--- src/rtl/sram_controller_if.sv ---
// sram_controller_if: host request/response handshake bundle for sram_controller.
interface sram_controller_if #(
    parameter int ADR = 8,
    parameter int DAT = 8
);
    logic           req_valid;
    logic           req_ready;
    logic           req_write;
    logic [ADR-1:0] req_addr;
    logic [DAT-1:0] req_data;
    logic           rsp_valid;
    logic           rsp_err;
    logic [DAT-1:0] rsp_data;
    modport master (
        output req_valid, req_write, req_addr, req_data,
        input  req_ready, rsp_valid, rsp_err, rsp_data
    );
    modport slave (
        input  req_valid, req_write, req_addr, req_data,
        output req_ready, rsp_valid, rsp_err, rsp_data
    );
endinterface

--- src/rtl/sram_controller.sv ---
// sram_controller: single-request host initiator for a synchronous single-port SRAM with registered strobes.
module sram_controller #(
    parameter int ADR  = 8,
    parameter int DAT  = 8,
    parameter int DPTH = 8
) (
    input  logic                 clk,
    input  logic                 rst_n,
    sram_controller_if.slave     bus,
    output logic                 chip_select_o,
    output logic                 write_enable_o,
    output logic                 read_enable_o,
    output logic [ADR-1:0]       addr_o,
    output logic [DAT-1:0]       data_in_o,
    input  logic [DAT-1:0]       data_out_i
);
    typedef enum logic [1:0] {IDLE, WRITE, READ, CAPTURE} state_t;
    // One extra bit so DPTH == 2**ADR still compares correctly.
    localparam logic [ADR:0] DEPTH = (ADR+1)'(DPTH);
    state_t         state_q, state_d;
    logic           cs_q, cs_d, we_q, we_d, re_q, re_d;
    logic           rsp_valid_q, rsp_valid_d, rsp_err_q, rsp_err_d;
    logic [ADR-1:0] addr_q, addr_d;
    logic [DAT-1:0] din_q, din_d, rsp_data_q, rsp_data_d;
    logic           accept, in_range;
    assign accept   = bus.req_valid && state_q == IDLE;
    assign in_range = {1'b0, bus.req_addr} < DEPTH;
    always_comb begin
        state_d     = state_q;
        cs_d        = 1'b0;
        we_d        = 1'b0;
        re_d        = 1'b0;
        addr_d      = addr_q;
        din_d       = din_q;
        rsp_valid_d = 1'b0;
        rsp_err_d   = 1'b0;
        rsp_data_d  = rsp_data_q;
        case (state_q)
            IDLE: if (accept) begin
                if (!in_range) begin
                    rsp_valid_d = 1'b1;
                    rsp_err_d   = 1'b1;
                    rsp_data_d  = '0;
                end else begin
                    cs_d    = 1'b1;
                    we_d    = bus.req_write;
                    re_d    = !bus.req_write;
                    addr_d  = bus.req_addr;
                    din_d   = bus.req_write ? bus.req_data : din_q;
                    state_d = bus.req_write ? WRITE : READ;
                end
            end
            WRITE: begin
                rsp_valid_d = 1'b1;
                rsp_data_d  = '0;
                state_d     = IDLE;
            end
            READ: state_d = CAPTURE;
            CAPTURE: begin
                rsp_valid_d = 1'b1;
                rsp_data_d  = data_out_i;
                state_d     = IDLE;
            end
            default: state_d = IDLE;
        endcase
    end
    always_ff @(posedge clk or negedge rst_n) begin
        if (!rst_n) begin
            state_q     <= IDLE;
            cs_q        <= 1'b0;
            we_q        <= 1'b0;
            re_q        <= 1'b0;
            addr_q      <= '0;
            din_q       <= '0;
            rsp_valid_q <= 1'b0;
            rsp_err_q   <= 1'b0;
            rsp_data_q  <= '0;
        end else begin
            state_q     <= state_d;
            cs_q        <= cs_d;
            we_q        <= we_d;
            re_q        <= re_d;
            addr_q      <= addr_d;
            din_q       <= din_d;
            rsp_valid_q <= rsp_valid_d;
            rsp_err_q   <= rsp_err_d;
            rsp_data_q  <= rsp_data_d;
        end
    end
    assign bus.req_ready  = state_q == IDLE;
    assign bus.rsp_valid  = rsp_valid_q;
    assign bus.rsp_err    = rsp_err_q;
    assign bus.rsp_data   = rsp_data_q;
    assign chip_select_o  = cs_q;
    assign write_enable_o = we_q;
    assign read_enable_o  = re_q;
    assign addr_o         = addr_q;
    assign data_in_o      = din_q;
endmodule

--- src/flat_wrapper.sv ---
// flat-port wrapper written by rule: the top's interface ports become plain ports
module sram_controller_flat 
#(
    parameter int ADR  = 8,
    parameter int DAT  = 8,
    parameter int DPTH = 8
)
  (clk, rst_n, chip_select_o, write_enable_o, read_enable_o, addr_o, data_in_o, data_out_i, bus_req_valid, bus_req_write, bus_req_addr, bus_req_data, bus_req_ready, bus_rsp_valid, bus_rsp_err, bus_rsp_data);
  sram_controller_if #(.ADR(ADR), .DAT(DAT)) bus_i ();
  input  logic clk;
  input  logic rst_n;
  output logic chip_select_o;
  output logic write_enable_o;
  output logic read_enable_o;
  output logic [ADR-1:0] addr_o;
  output logic [DAT-1:0] data_in_o;
  input  logic [DAT-1:0] data_out_i;
  input wire logic [$bits(bus_i.req_valid)-1:0] bus_req_valid;
  input wire logic [$bits(bus_i.req_write)-1:0] bus_req_write;
  input wire logic [$bits(bus_i.req_addr)-1:0] bus_req_addr;
  input wire logic [$bits(bus_i.req_data)-1:0] bus_req_data;
  output wire logic [$bits(bus_i.req_ready)-1:0] bus_req_ready;
  output wire logic [$bits(bus_i.rsp_valid)-1:0] bus_rsp_valid;
  output wire logic [$bits(bus_i.rsp_err)-1:0] bus_rsp_err;
  output wire logic [$bits(bus_i.rsp_data)-1:0] bus_rsp_data;
  assign bus_i.req_valid = bus_req_valid;
  assign bus_i.req_write = bus_req_write;
  assign bus_i.req_addr = bus_req_addr;
  assign bus_i.req_data = bus_req_data;
  assign bus_req_ready = bus_i.req_ready;
  assign bus_rsp_valid = bus_i.rsp_valid;
  assign bus_rsp_err = bus_i.rsp_err;
  assign bus_rsp_data = bus_i.rsp_data;
  sram_controller #(.ADR(ADR), .DAT(DAT), .DPTH(DPTH)) u_core (.clk(clk), .rst_n(rst_n), .bus(bus_i), .chip_select_o(chip_select_o), .write_enable_o(write_enable_o), .read_enable_o(read_enable_o), .addr_o(addr_o), .data_in_o(data_in_o), .data_out_i(data_out_i));
endmodule
--- config.mk ---
export PLATFORM = ihp-sg13g2
export DESIGN_NAME = sram_controller_flat
export DESIGN_NICKNAME = d
export VERILOG_FILES = /design/src/rtl/sram_controller_if.sv /design/src/rtl/sram_controller.sv /design/src/flat_wrapper.sv
export SDC_FILE = /design/constraint.sdc
export NUM_CORES = 1
export LEC_CHECK = 0
export ABC_AREA = 1
export CAP_MARGIN = 25
export CORE_MARGIN = 17
export CORE_UTILIZATION = 59
export CTS_CLUSTER_DIAMETER = 80
export DETAILED_ROUTE_END_ITERATION = 16
export DONT_BUFFER_PORTS = 1
export PLACE_DENSITY = 0.89
export RECOVER_POWER = 100
export SLEW_MARGIN = 20
export SYNTH_ARGS = -nofsm -noshare
export SYNTH_HDL_FRONTEND = slang
export SYNTH_SLANG_ARGS = --single-unit
export TNS_END_PERCENT = 50
--- constraint.sdc ---
create_clock -name clk -period 1 [get_ports clk]
set_input_delay 0.2 -clock clk [delete_from_list [all_inputs] [get_ports clk]]
set_output_delay 0.2 -clock clk [all_outputs]
set_load 0.01 [all_outputs]
Word-level counts from Yosys, hierarchy flattened
Cells that the tools add are included.
Operators by class
  $lt $le $gt $ge: 1
  eq/ne operators: 6
  mux-type cells: 20
  reductions and logical operators: 9
Operator list (count)
  one-hot mux 8 bit (3 select lines): 1
  2-to-1 mux 8 bit: 2
  2-to-1 mux 1 bit: 12
  < comparator 8 x 4 -> 1 bit, second input constant: 1
  2-to-1 mux 2 bit: 3
  one-hot mux 2 bit (3 select lines): 1
  AND reduction 3 bit: 2
  == test 2 bit, second input constant: 2
  != test 2 x 1 -> 1 bit, second input constant: 2
  AND reduction 4 bit: 1
  nonzero test 3 bit: 1
  == test 2 x 1 -> 1 bit, second input constant: 1
  logical NOT 2 bit: 1
  != test 2 bit, second input constant: 1
  one-hot mux 1 bit (2 select lines): 1
  AND reduction 2 bit: 1
  OR reduction 2 bit: 1
  logical AND 1 bit: 1
  logical NOT 1 bit: 1
Storage, ports and cells
  register bits after elaboration: 31
  input port bits: 28
  output and inout bits: 30

Longest topological paths before layout
Gate-level depths: netlist of the first run.
  depth after elaboration: 4
  depth in mapped cells: 8

Least setup slack after synthesis of the first run
OpenSTA, ideal clock, no wires.
  path kind: in2reg
  start point: input bus_req_addr[6]
  end point: register u_core.din_q[0] (netlist: u_core.data_in_o[0])
  setup time: 0.119 ns
  data arrival time: 0.681 ns
  slack: 0.200 ns
  cell stages on the path: 8
  buffers on the path: 2
  cells stage by stage: nor2_2 > nand2_2 > nor2b_2 > buf_8 > nand3_1 > buf_4 > nand2_1 > nand2_1
Between the ends
  cells in the longest elaborated chain, start to end: 2
Ends and longest elaborated chain
  from (decl): RTL line flat_wrapper.sv:20  | input wire logic [$bits(bus_i.req_addr)-1:0] bus_req_addr;
  < comparator 8 x 4 -> 1 bit: RTL line sram_controller.sv:27  | assign in_range = {1'b0, bus.req_addr} < DEPTH;
  AND reduction 4 bit (no line)
  to (signal assigned): RTL line sram_controller.sv:84  | din_q <= din_d;
  to (decl): RTL line sram_controller.sv:24  | logic [DAT-1:0] din_q, din_d, rsp_data_q, rsp_data_d;
No other way between the ends.
A chain may end at the register's enable or synchronous reset.

Final worst setup path of the first run
  start point: register u_core.state_q[0]
  end point: register u_core.addr_q[1] (netlist: u_core.addr_o[1])
Between the ends
  cells in the longest elaborated chain, start to end: 3
Ends and longest elaborated chain
  from (decl): RTL line sram_controller.sv:20  | state_t state_q, state_d;
  from (signal assigned): RTL line sram_controller.sv:79  | state_q <= state_d;
  logical NOT 2 bit *: RTL line sram_controller.sv:26, sram_controller.sv:38
  logical AND 1 bit: RTL line sram_controller.sv:26  | assign accept = bus.req_valid && state_q == IDLE;
  AND reduction 3 bit (no line) *
  to (signal assigned): RTL line sram_controller.sv:83  | addr_q <= addr_d;
  to (decl): RTL line sram_controller.sv:23  | logic [ADR-1:0] addr_q, addr_d;
Mark *: on every way between the ends. The rest lies on a longest branch, timed or not.

==> flow_summary_export.csv, run 1 <==
group,metric,value,unit
global_route,grt_most_used_layer,"Metal2",
global_route,overflow,0,
global_route,grt_util_metal2,18.94,%
finish,finish.instance_area,2386,um^2
yosys,synth.distinct_cells,17,
power_and_ir_drop,p_int,0.002175,W
place,dp_hpwl,3.236,mm
floorplanning,dieWidth,96.62,um
worst_setup_path,path_class,"reg2reg",
worst_setup_path,crit_required,1.09,ns
yosys,synth-seq-area-share,65.65,%
power_and_ir_drop,p_comb_share,8.7,%
detailed_routing,dr.first_iter.drc_count,48,
clock_network,clock_path_buffers,2,
power_and_ir_drop,p_per_area,1131,nW/um^2
worst_setup_path,cp_data_arrival_time,1.00,ns
power_and_ir_drop,vdd_drop_max,0.01141,V
floorplanning,initial_core_util,61.77,%
global_route,grt_pass1_vias,872,
power_and_ir_drop,leakage,94.20,nW
worst_setup_path,slowest_stage,"dfrbpq_1",
detailed_routing,vias,827,
place,dpl_cell_area,2290,um^2
floorplanning,die_y,96.62,um
finish,diodes,0,
global_route,use_metal4,0.2675,%
yosys,synth.cells.most_frequent,"nand2_1, dfrbpq_1, inv_1, nand3_1, nand4_1",
outcome,status,"complete, no violations",
sta,worstMarginPinSlew,0.2295,ns
power_and_ir_drop,netSwitchingFraction,19.41,%
sta,post-route-min-period,0.9133,ns
place,gp_congestion,0.5217,
clock_network,clkTransAtPathRegs,0.05,ns
finish,final_nets,165,
worst_setup_path,cp_max_fo,8,
yosys,synth_area_per_cell,18.81,um^2
global_route,antenna_found_initial,0,
global_route,grt_start_max_net_pins,32,
worst_setup_path,crit_chain,"nor3_2, buf_2, nand2_2, buf_2, o21ai_1",
yosys,yosys-top-cells-area,"dfrbpq_1, nand2_1, nand3_1, nand4_1, inv_1",
yosys,synth_fp_nets,151,
job,maxCapViolCount,0,
worst_setup_path,cp-start-kind,"flip-flop",
detailed_routing,vias_per_cell,6.081,
sta,drv_fanout,0,
worst_hold_path,worstHoldPathType,"in2reg",
clock_network,cts_tree,"done",
global_route,grt_util_metal3,8.553,%
yosys,synth_top_area_share,65.65,%
worst_setup_path,reg2regPathDepth,5,
power_and_ir_drop,power_frac_clock,16.3,%
place,portBuffers,0,
detailed_routing,drc_errors,0,
floorplanning,coreArea,3745,um^2
yosys,syn-instance-count,123,
yosys,synth.largest_area_cell,"dfrbpq_1",
sta,slew_headroom,90.85,%
detailed_routing,dr.pass1.iters,4,
worst_setup_path,ff2ff_setup_slack,0.09,ns
yosys,ys.warnings.count,1,
yosys,synthMostInstantiatedCell,"nand2_1",
finish,drive_gt1_share,13.97,%
global_route,grt.total_usage,6.571,%
detailed_routing,ant_nets,0,
clock_network,cts_sinks,31,
finish,area_delta_synth_final,3.137,%
detailed_routing,wire_per_inst,30.07,um
floorplanning,nWellTaps,0,
sta,hold_violations,0,
floorplanning,dieArea,9334,um^2
sta,period_share,91.33,%
sta,rsz0062_at_grt,"no",
sta,finalMaxSlewViolations,0,
worst_setup_path,critPathMaxStageDelay,0.21,ns
yosys,syn_area,2313,um^2
worst_setup_path,critPathLaunch,"u_core.state_q[0]",
sta,max_freq,1095,MHz
worst_setup_path,worst_setup_path_end_kind,"flip-flop",
detailed_routing,wirelength,4.089,mm
sta,final.setup.tns,0,ns
floorplanning,ioPinCount,58,
sta,setup_viol,0,
worst_setup_path,timing.rr.start,"u_core.state_q[0]",
worst_setup_path,crit_top_cell,"buf_2",
power_and_ir_drop,p_seq_share,75.0,%
sta,hold_slack,0.04062,ns
worst_setup_path,cp-endpoint,"u_core.addr_o[1]",
worst_setup_path,r2r_end,"u_core.addr_o[1]",
yosys,ys_seq_elements,31,
clock_network,cts_buffers,9,
sta,finClkSkew,0.006209,ns
floorplanning,rows,16,
power_and_ir_drop,p_sw,0.0005238,W
clock_network,htreeDepth,3,
global_route,grt_pass1_wl,6.271,mm
yosys,yosys_most_used_dff,"dfrbpq_1",
finish,fillers,192,
clock_network,clk_latency,0.22,ns
clock_network,clockRootBuffer,"buf_2",
-- layer usage --
layer | up-vias | share of wire [%] | routed length, um
Metal4 | 0 | 1.7 | 69
Metal3 | 11 | 40 | 1625
Metal2 | 369 | 59 | 2393
Metal5 | - | 0 | 0
Metal1 | 447 | - | -
-- worst min path at each step --
stage,cells after the start,startpoint,end,slack (ns)
2_1_floorplan,1,u_core.addr_o[3],u_core.addr_o[3],0.28
3_3_place_gp,1,bus_req_write,u_core.read_enable_o,0.26
3_5_place_dp,1,bus_req_write,u_core.read_enable_o,0.27
4_1_cts,1,bus_req_write,u_core.read_enable_o,0.04
5_1_grt,1,bus_req_write,u_core.read_enable_o,0.03
6_report,1,bus_req_write,u_core.read_enable_o,0.04
-- cells by family (layout without fill, tap and decap cells) --
| group | count (synthesis) | after routing | share of synthesized area (%) |
|---|---|---|---|
| flops | 31 | 31 | 65.65 |
| buf+inv | 16 | 29 | 6.118 |
| compound gates | 7 | 7 | 2.745 |
| simple gates | 69 | 69 | 25.49 |
-- critical path: cells and delay by family (launching register included) --
family / cells / cell delay, ns
buffers and inverters: 2 / 0.26
DFF: 1 / 0.21
and+or+nand+nor: 2 / 0.20
AOI/OAI and AO/OA: 1 / 0.10
-- sequential cells by signal (all words and copies together) (netlist names) --
register / count
u_core.addr_o: 8
u_core.chip_select_o: 1
u_core.state_q: 2
u_core.bus.rsp_valid: 1
u_core.write_enable_o: 1
u_core.bus.rsp_data: 8
u_core.read_enable_o: 1
u_core.data_in_o: 8
u_core.bus.rsp_err: 1
-- power groups by stage --
stage	combinational [W]	clock, W	sequential (W)
2_1_floorplan	0.000196	0	0.00202
3_3_place_gp	0.000209	0	0.00205
3_5_place_dp	0.000229	0	0.00206
4_1_cts	0.000231	0.000451	0.00203
5_1_grt	0.000272	0.000503	0.00204
6_report	0.000236	0.000439	0.00202
-- placed cells by master (no fill, tap or decap), drive strengths merged --
| cell | count |
|---|---|
| nand2 | 40 |
| dfrbpq | 31 |
| buf | 17 |
| inv | 12 |
| nand3 | 10 |
| nand4 | 8 |
| nor2b | 6 |
| o21ai | 5 |
| nor2 | 4 |
| a21oi | 2 |
| nor3 | 1 |
-- repair_timing --
action                     4_1_cts  5_1_grt
setup endpoints to repair        0        7
setup buffers                    0        1
hold buffers                     0        0
gates resized for setup          0        0
-- layout make-up --
cell class	instances	area (um^2)	area share, %
timing repair buffer	8	61.69	2.586
clock inverter	1	5.443	0.2281
multi-input combinational	76	653.2	27.38
sequential	31	1519	63.65
inverter	11	65.32	2.738
clock buffer	9	81.65	3.422
-- stage by stage --
step	utilization (%)	instances	total power (W)	setup slack [ns]
after floorplan	-	123	0.002215	0.1996
after global placement	61.14	125	0.002261	0.1147
after detailed placement	61.14	125	0.002285	0.05342
after CTS	63.47	135	0.002713	0.05798
after global routing	63.71	136	0.002814	0.01852
final	63.71	136	0.002699	0.08670
Note: power is estimated with default switching activity, not from simulation.
==> inputs of run 2 (changes only) <==
CORE_AREA = 17 17 80 83   (was default)
CORE_MARGIN = default   (was 17)
CORE_UTILIZATION = default   (was 59)
CTS_BUF_LIST = sg13g2_buf_8   (was default)
DIE_AREA = 0 0 97 100   (was default)
PLACE_DENSITY = 0.9   (was 0.89)
==> flow_summary_export.csv, run 2 (synthesized netlist as in run 1, its figures left out) <==
group,metric,value,unit
clock_network,hold_buffers,0,
detailed_routing,vias_per_cell,6.170,
place,portBuffers,0,
global_route,grt.total_usage,6.352,%
sta,finalMaxSlewViolations,0,
floorplanning,dieWidth,97,um
detailed_routing,drc_errors,0,
power_and_ir_drop,p_total,0.003249,W
floorplanning,ioPinCount,58,
place,gp_congestion,0.5246,
clock_network,cts_tree,"done",
floorplanning,die_y,100,um
sta,period_share,90.61,%
power_and_ir_drop,p_per_area,1299,nW/um^2
detailed_routing,wl_metal3,1.783,mm
sta,final.setup.tns,0,ns
detailed_routing,wl_metal4,5,um
job,maxCapViolCount,0,
detailed_routing,dr.first_iter.drc_count,50,
worst_setup_path,crit_chain,"nor3_2, buf_1, nand4_1, nand2_1",
detailed_routing,dr.pass1.iters,4,
detailed_routing,wirelength,4.127,mm
clock_network,cts_resized,0,
clock_network,cts_buffers,9,
clock_network,htreeDepth,3,
worst_setup_path,worst_setup_path_end_kind,"flip-flop",
global_route,antenna_found_initial,0,
sta,worstMarginPinSlew,0.2162,ns
outcome,status,"complete, no violations",
detailed_routing,ant_nets,0,
floorplanning,nWellTaps,0,
sta,setup_viol,0,
power_and_ir_drop,vdd_drop_max,0.009992,V
worst_setup_path,slowest_stage,"dfrbpq_1",
finish,drive_gt1_share,13.33,%
sta,finClkSkew,0.002013,ns
global_route,grt_pass1_vias,838,
sta,drv_fanout,0,
sta,max_freq,1104,MHz
floorplanning,dieArea,9700,um^2
floorplanning,coreArea,3774,um^2
finish,final_common_cell,"nand2_1",
global_route,grt_start_max_net_pins,32,
clock_network,post-cts-setup-buffers,0,
floorplanning,rows,16,
global_route,overflow,0,
clock_network,clock_path_buffers,2,
worst_setup_path,cp_max_fo,5,
finish,final_cell_mix,"nand2_1, dfrbpq_1, inv_1, nand3_1, buf_8",
clock_network,clkTransAtPathRegs,0.02,ns
worst_setup_path,crit_required,1.04,ns
detailed_routing,wire_per_inst,30.57,um
global_route,grt_pass1_wl,6.134,mm
sta,post-route-min-period,0.9061,ns
sta,rsz0062_at_grt,"no",
worst_setup_path,path_class,"reg2reg",
worst_setup_path,critPathMaxStageDelay,0.22,ns
worst_setup_path,cp-start-kind,"flip-flop",
finish,diodes,0,
sta,slew_headroom,91.38,%
clock_network,cts_sinks,31,
detailed_routing,vias,833,
place,dp_hpwl,3.263,mm
worst_setup_path,cp_data_arrival_time,0.95,ns
finish,area_delta_synth_final,8.157,%
clock_network,clk_latency,0.16,ns
floorplanning,initial_core_util,61.30,%
sta,hold_violations,0,
worst_hold_path,worstHoldPathType,"in2reg",
finish,final_nets,164,
sta,post-route-worst-setup-slack,0.09387,ns
detailed_routing,wirelength_metal2,2.338,mm
detailed_routing,top_layer,"Metal4",
clock_network,clockRootBuffer,"buf_8",
place,place_ws,0.09757,ns
power_and_ir_drop,leakage,94.51,nW
==> run 2: cell count changes in the layout (fill, tap and decap cells not counted), sizes merged <==
cell,previous run,this run
buf,17,16
==> run 2: final cells by class <==
| class | count | area, um^2 |
|---|---|---|
| Clock inverter | 1 | 5.443 |
| Inverter | 11 | 61.69 |
| Clock buffer | 9 | 212.3 |
| Timing Repair Buffer | 7 | 54.43 |
| Sequential cell | 31 | 1519 |
| Fill cell | 179 | 1272 |
| Multi-Input combinational cell | 76 | 649.6 |
==> run 2: layer usage <==
layer,up-vias,track usage [%]
Metal5,-,0
Metal2,385,17.69
Metal3,2,9.039
Metal1,446,-
Metal4,0,0
==> run 2: through the flow <==
stage | hold slack, ns | cells | util (%) | area [um^2]
after floorplan | 0.2824 | 123 | - | 2313
after global placement | 0.2639 | 125 | 60.72 | 2292
after detailed placement | 0.2703 | 125 | 60.72 | 2292
after CTS | 0.09997 | 135 | 66.49 | 2509
after global routing | 0.1004 | 135 | 66.30 | 2502
final | 0.1018 | 135 | 66.30 | 2502
==> run 2: critical path, delay by kind of cell, from the launching register on <==
family | cells | cell delay, ns
simple gates | 3 | 0.40
flops | 1 | 0.22
buf+inv | 1 | 0.17
==> run 2: power breakdown <==
part | internal (W) | switching [W]
clock | 0.000661 | 0.000329
sequential | 0.00193 | 0.000116
combinational | 0.0000765 | 0.000142
==> run 2: path summary, 6_finish.rpt <==
kind	startpoint	endpoint	slack (ns)	cells past startpoint
min reg2reg	u_core.addr_o[4]	u_core.addr_o[4]	0.31	1
min in group asynchronous	rst_n	u_core.addr_o[4]	0.13	0
min	bus_req_write	u_core.read_enable_o	0.10	1
max	u_core.state_q[1]	u_core.data_in_o[7]	0.09	4
max in group asynchronous	rst_n	u_core.data_in_o[2]	0.84	0
max reg2reg	u_core.state_q[1]	u_core.data_in_o[7]	0.09	4
==> inputs of run 3 (changes only) <==
ABC_AREA = default   (was 1)
PLACE_DENSITY = 0.87   (was 0.9)
==> flow_summary_export.csv, run 3 <==
group,metric,value,unit
outcome,status,"complete, no violations",
yosys,synthMuxAreaShare,8.943,%
detailed_routing,wire_per_inst,34.40,um
floorplanning,nWellTaps,0,
global_route,grt_pass1_wl,5.904,mm
yosys,yosys-top-cells-area,"dfrbpq_1, mux2_1, nand2b_1, o21ai_1, and2_1",
finish,drive_gt1_share,10.71,%
worst_setup_path,cp-start-kind,"flip-flop",
clock_network,clock_path_buffers,2,
finish,final-seq-area,1519,um^2
worst_setup_path,crit_chain,"buf_1, buf_2, nor2_1",
global_route,overflow,0,
floorplanning,dieWidth,97,um
power_and_ir_drop,vdd_drop_max,0.004663,V
detailed_routing,dr.pass1.iters,4,
worst_setup_path,cp_max_fo,8,
finish,diodes,0,
power_and_ir_drop,p_total,0.003074,W
sta,setup_viol,0,
sta,max_freq,1081,MHz
clock_network,clkTransAtPathRegs,0.02,ns
floorplanning,coreArea,3774,um^2
sta,finClkSkew,0.001646,ns
sta,worstMarginPinSlew,0.1982,ns
sta,rsz0062_at_grt,"no",
clock_network,htreeDepth,3,
yosys,synth_area_per_cell,22.77,um^2
sta,post-route-min-period,0.9252,ns
yosys,syn_area,2232,um^2
detailed_routing,drc_errors,0,
global_route,grt_util_metal3,9.495,%
worst_setup_path,worst_setup_path_end_kind,"primary output",
worst_setup_path,path_class,"reg2out",
clock_network,cts_buffers,9,
yosys,synth.distinct_cells,18,
power_and_ir_drop,p_comb_share,5.3,%
power_and_ir_drop,p_int,0.002606,W
worst_setup_path,slowest_stage,"dfrbpq_1",
worst_setup_path,cp_num_buf_inv,2,
floorplanning,initial_core_util,59.13,%
yosys,synth-seq-area-share,68.05,%
detailed_routing,vias,724,
global_route,grt_util_metal2,16.04,%
floorplanning,dieArea,9700,um^2
clock_network,cts_tree,"done",
worst_setup_path,crit_family,"buffers and inverters",
finish,final_cell_mix,"dfrbpq_1, mux2_1, nand2b_1, buf_8",
floorplanning,rows,16,
power_and_ir_drop,netSwitchingFraction,15.21,%
global_route,grt.total_usage,6.140,%
yosys,synthSimpleGateAreaFrac,15.12,%
detailed_routing,dr.first_iter.drc_count,48,
floorplanning,die_y,100,um
yosys,ys.warnings.count,1,
global_route,grt_pass1_vias,784,
sta,period_share,92.52,%
yosys,syn-instance-count,98,
worst_hold_path,worstHoldPathType,"in2reg",
place,dpl.cell_count,102,
floorplanning,ioPinCount,58,
job,maxCapViolCount,0,
place,gp_congestion,0.5458,
worst_setup_path,critPathMaxStageDelay,0.18,ns
global_route,use_metal4,0,%
finish,area_delta_synth_final,10.08,%
place,dp_hpwl,3.024,mm
worst_setup_path,crit_required,0.80,ns
finish,fillers,166,
sta,hold_violations,0,
detailed_routing,vias_per_cell,6.464,
yosys,synth.cells.most_frequent,"dfrbpq_1, mux2_1, nand2b_1",
detailed_routing,wirelength,3.853,mm
yosys,synth_comb_area_leader,"simple AND/OR/NAND/NOR gates",
clock_network,clk_latency,0.16,ns
yosys,synthMostInstantiatedCell,"dfrbpq_1",
global_route,grt_most_used_layer,"Metal2",
clock_network,cts_sinks,31,
clock_network,clockRootBuffer,"buf_8",
power_and_ir_drop,p_sw,0.0004676,W
power_and_ir_drop,leakage,100.2,nW
detailed_routing,ant_nets,0,
sta,slew_headroom,92.10,%
finish,final_nets,141,
yosys,synth-compound-area-share,4.715,%
sta,finalMaxSlewViolations,0,
place,portBuffers,0,
yosys,synth_fp_nets,126,
yosys,ys_seq_elements,31,
sta,final.setup.tns,0,ns
global_route,antenna_found_initial,0,
finish,multi_input_area,626.0,um^2
power_and_ir_drop,p_per_area,1251,nW/um^2
yosys,yosys_most_used_dff,"dfrbpq_1",
finish,final_common_cell,"dfrbpq_1",
finish,instances_no_fill,112,
yosys,synth_top_area_share,68.05,%
power_and_ir_drop,power_frac_clock,31.9,%
power_and_ir_drop,p_seq_share,62.8,%
worst_setup_path,cp_data_arrival_time,0.73,ns
sta,drv_fanout,0,
global_route,grt_start_max_net_pins,32,
yosys,synthXorXnorAreaFrac,0,%
yosys,synth.largest_area_cell,"dfrbpq_1",
run 3: kinds of logic after synthesis:
kind of cell | count (synthesis)
AOI/OAI and AO/OA | 11
buffers and inverters | 9
DFF | 31
and+or+nand+nor | 36
muxes | 11
run 3: layer usage:
metal	vias to the layer above	wire length [um]	share of wire [%]
Metal3	12	1829	47
Metal4	0	33	0.86
Metal2	333	1990	52
Metal1	379	-	-
Metal5	-	0	0
run 3: worst paths after layout:
path | start | depth (start not counted) | slack (ns) | end
min in group asynchronous | rst_n | 0 | 0.13 | u_core.bus.rsp_data[1]
min reg2reg | u_core.addr_o[4] | 1 | 0.31 | u_core.addr_o[4]
max reg2reg | u_core.state_q[0] | 4 | 0.10 | u_core.data_in_o[3]
max in group asynchronous | rst_n | 0 | 0.84 | u_core.addr_o[2]
min | bus_req_write | 1 | 0.09 | u_core.read_enable_o
max | u_core.state_q[0] | 3 | 0.07 | bus_req_ready
run 3: worst register-to-register path, delay by kind of cell, from the launching register on:
kind / cells / stage delay [ns]
AND/OR/NAND/NOR: 2 / 0.31
flip-flops: 1 / 0.18
buffers and inverters: 1 / 0.15
multiplexers: 1 / 0.14
run 3: metrics by stage:
| step | cell area, um^2 | hold WS [ns] | util [%] | worst slack, ns |
|---|---|---|---|---|
| after global placement | 2253 | 0.2600 | 59.71 | 0.03349 |
| after floorplan | 2232 | 0.2559 | - | 0.1593 |
| after CTS | 2471 | 0.08706 | 65.48 | 0.02993 |
| after detailed placement | 2253 | 0.2589 | 59.71 | 0.01615 |
| after global routing | 2457 | 0.08435 | 65.10 | 0.01105 |
| final | 2457 | 0.09090 | 65.10 | 0.07475 |
run 3: cell type report:
cell class	instances	share of cell area (%)
sequential	31	61.82
multi-input combinational	58	25.48
clock buffer	9	8.641
timing repair buffer	8	2.733
inverter	5	1.108
clock inverter	1	0.2216
run 3: repair_timing:
action / CTS / global route
hold buffers: 0 / 0
hold endpoints to repair: 0 / 0
setup buffers: 0 / 0
resized for setup: 0 / 1
endpoints found under the setup margin: 0 / 1
run 3: power by group through the flow:
stage	logic [W]	registers, W	clock network (W)
after global placement	0.000157	0.00194	0
after global routing	0.000187	0.00194	0.00106
after detailed placement	0.000165	0.00195	0
after CTS	0.000166	0.00194	0.00100
final	0.000164	0.00193	0.000980
after floorplan	0.000125	0.00192	0
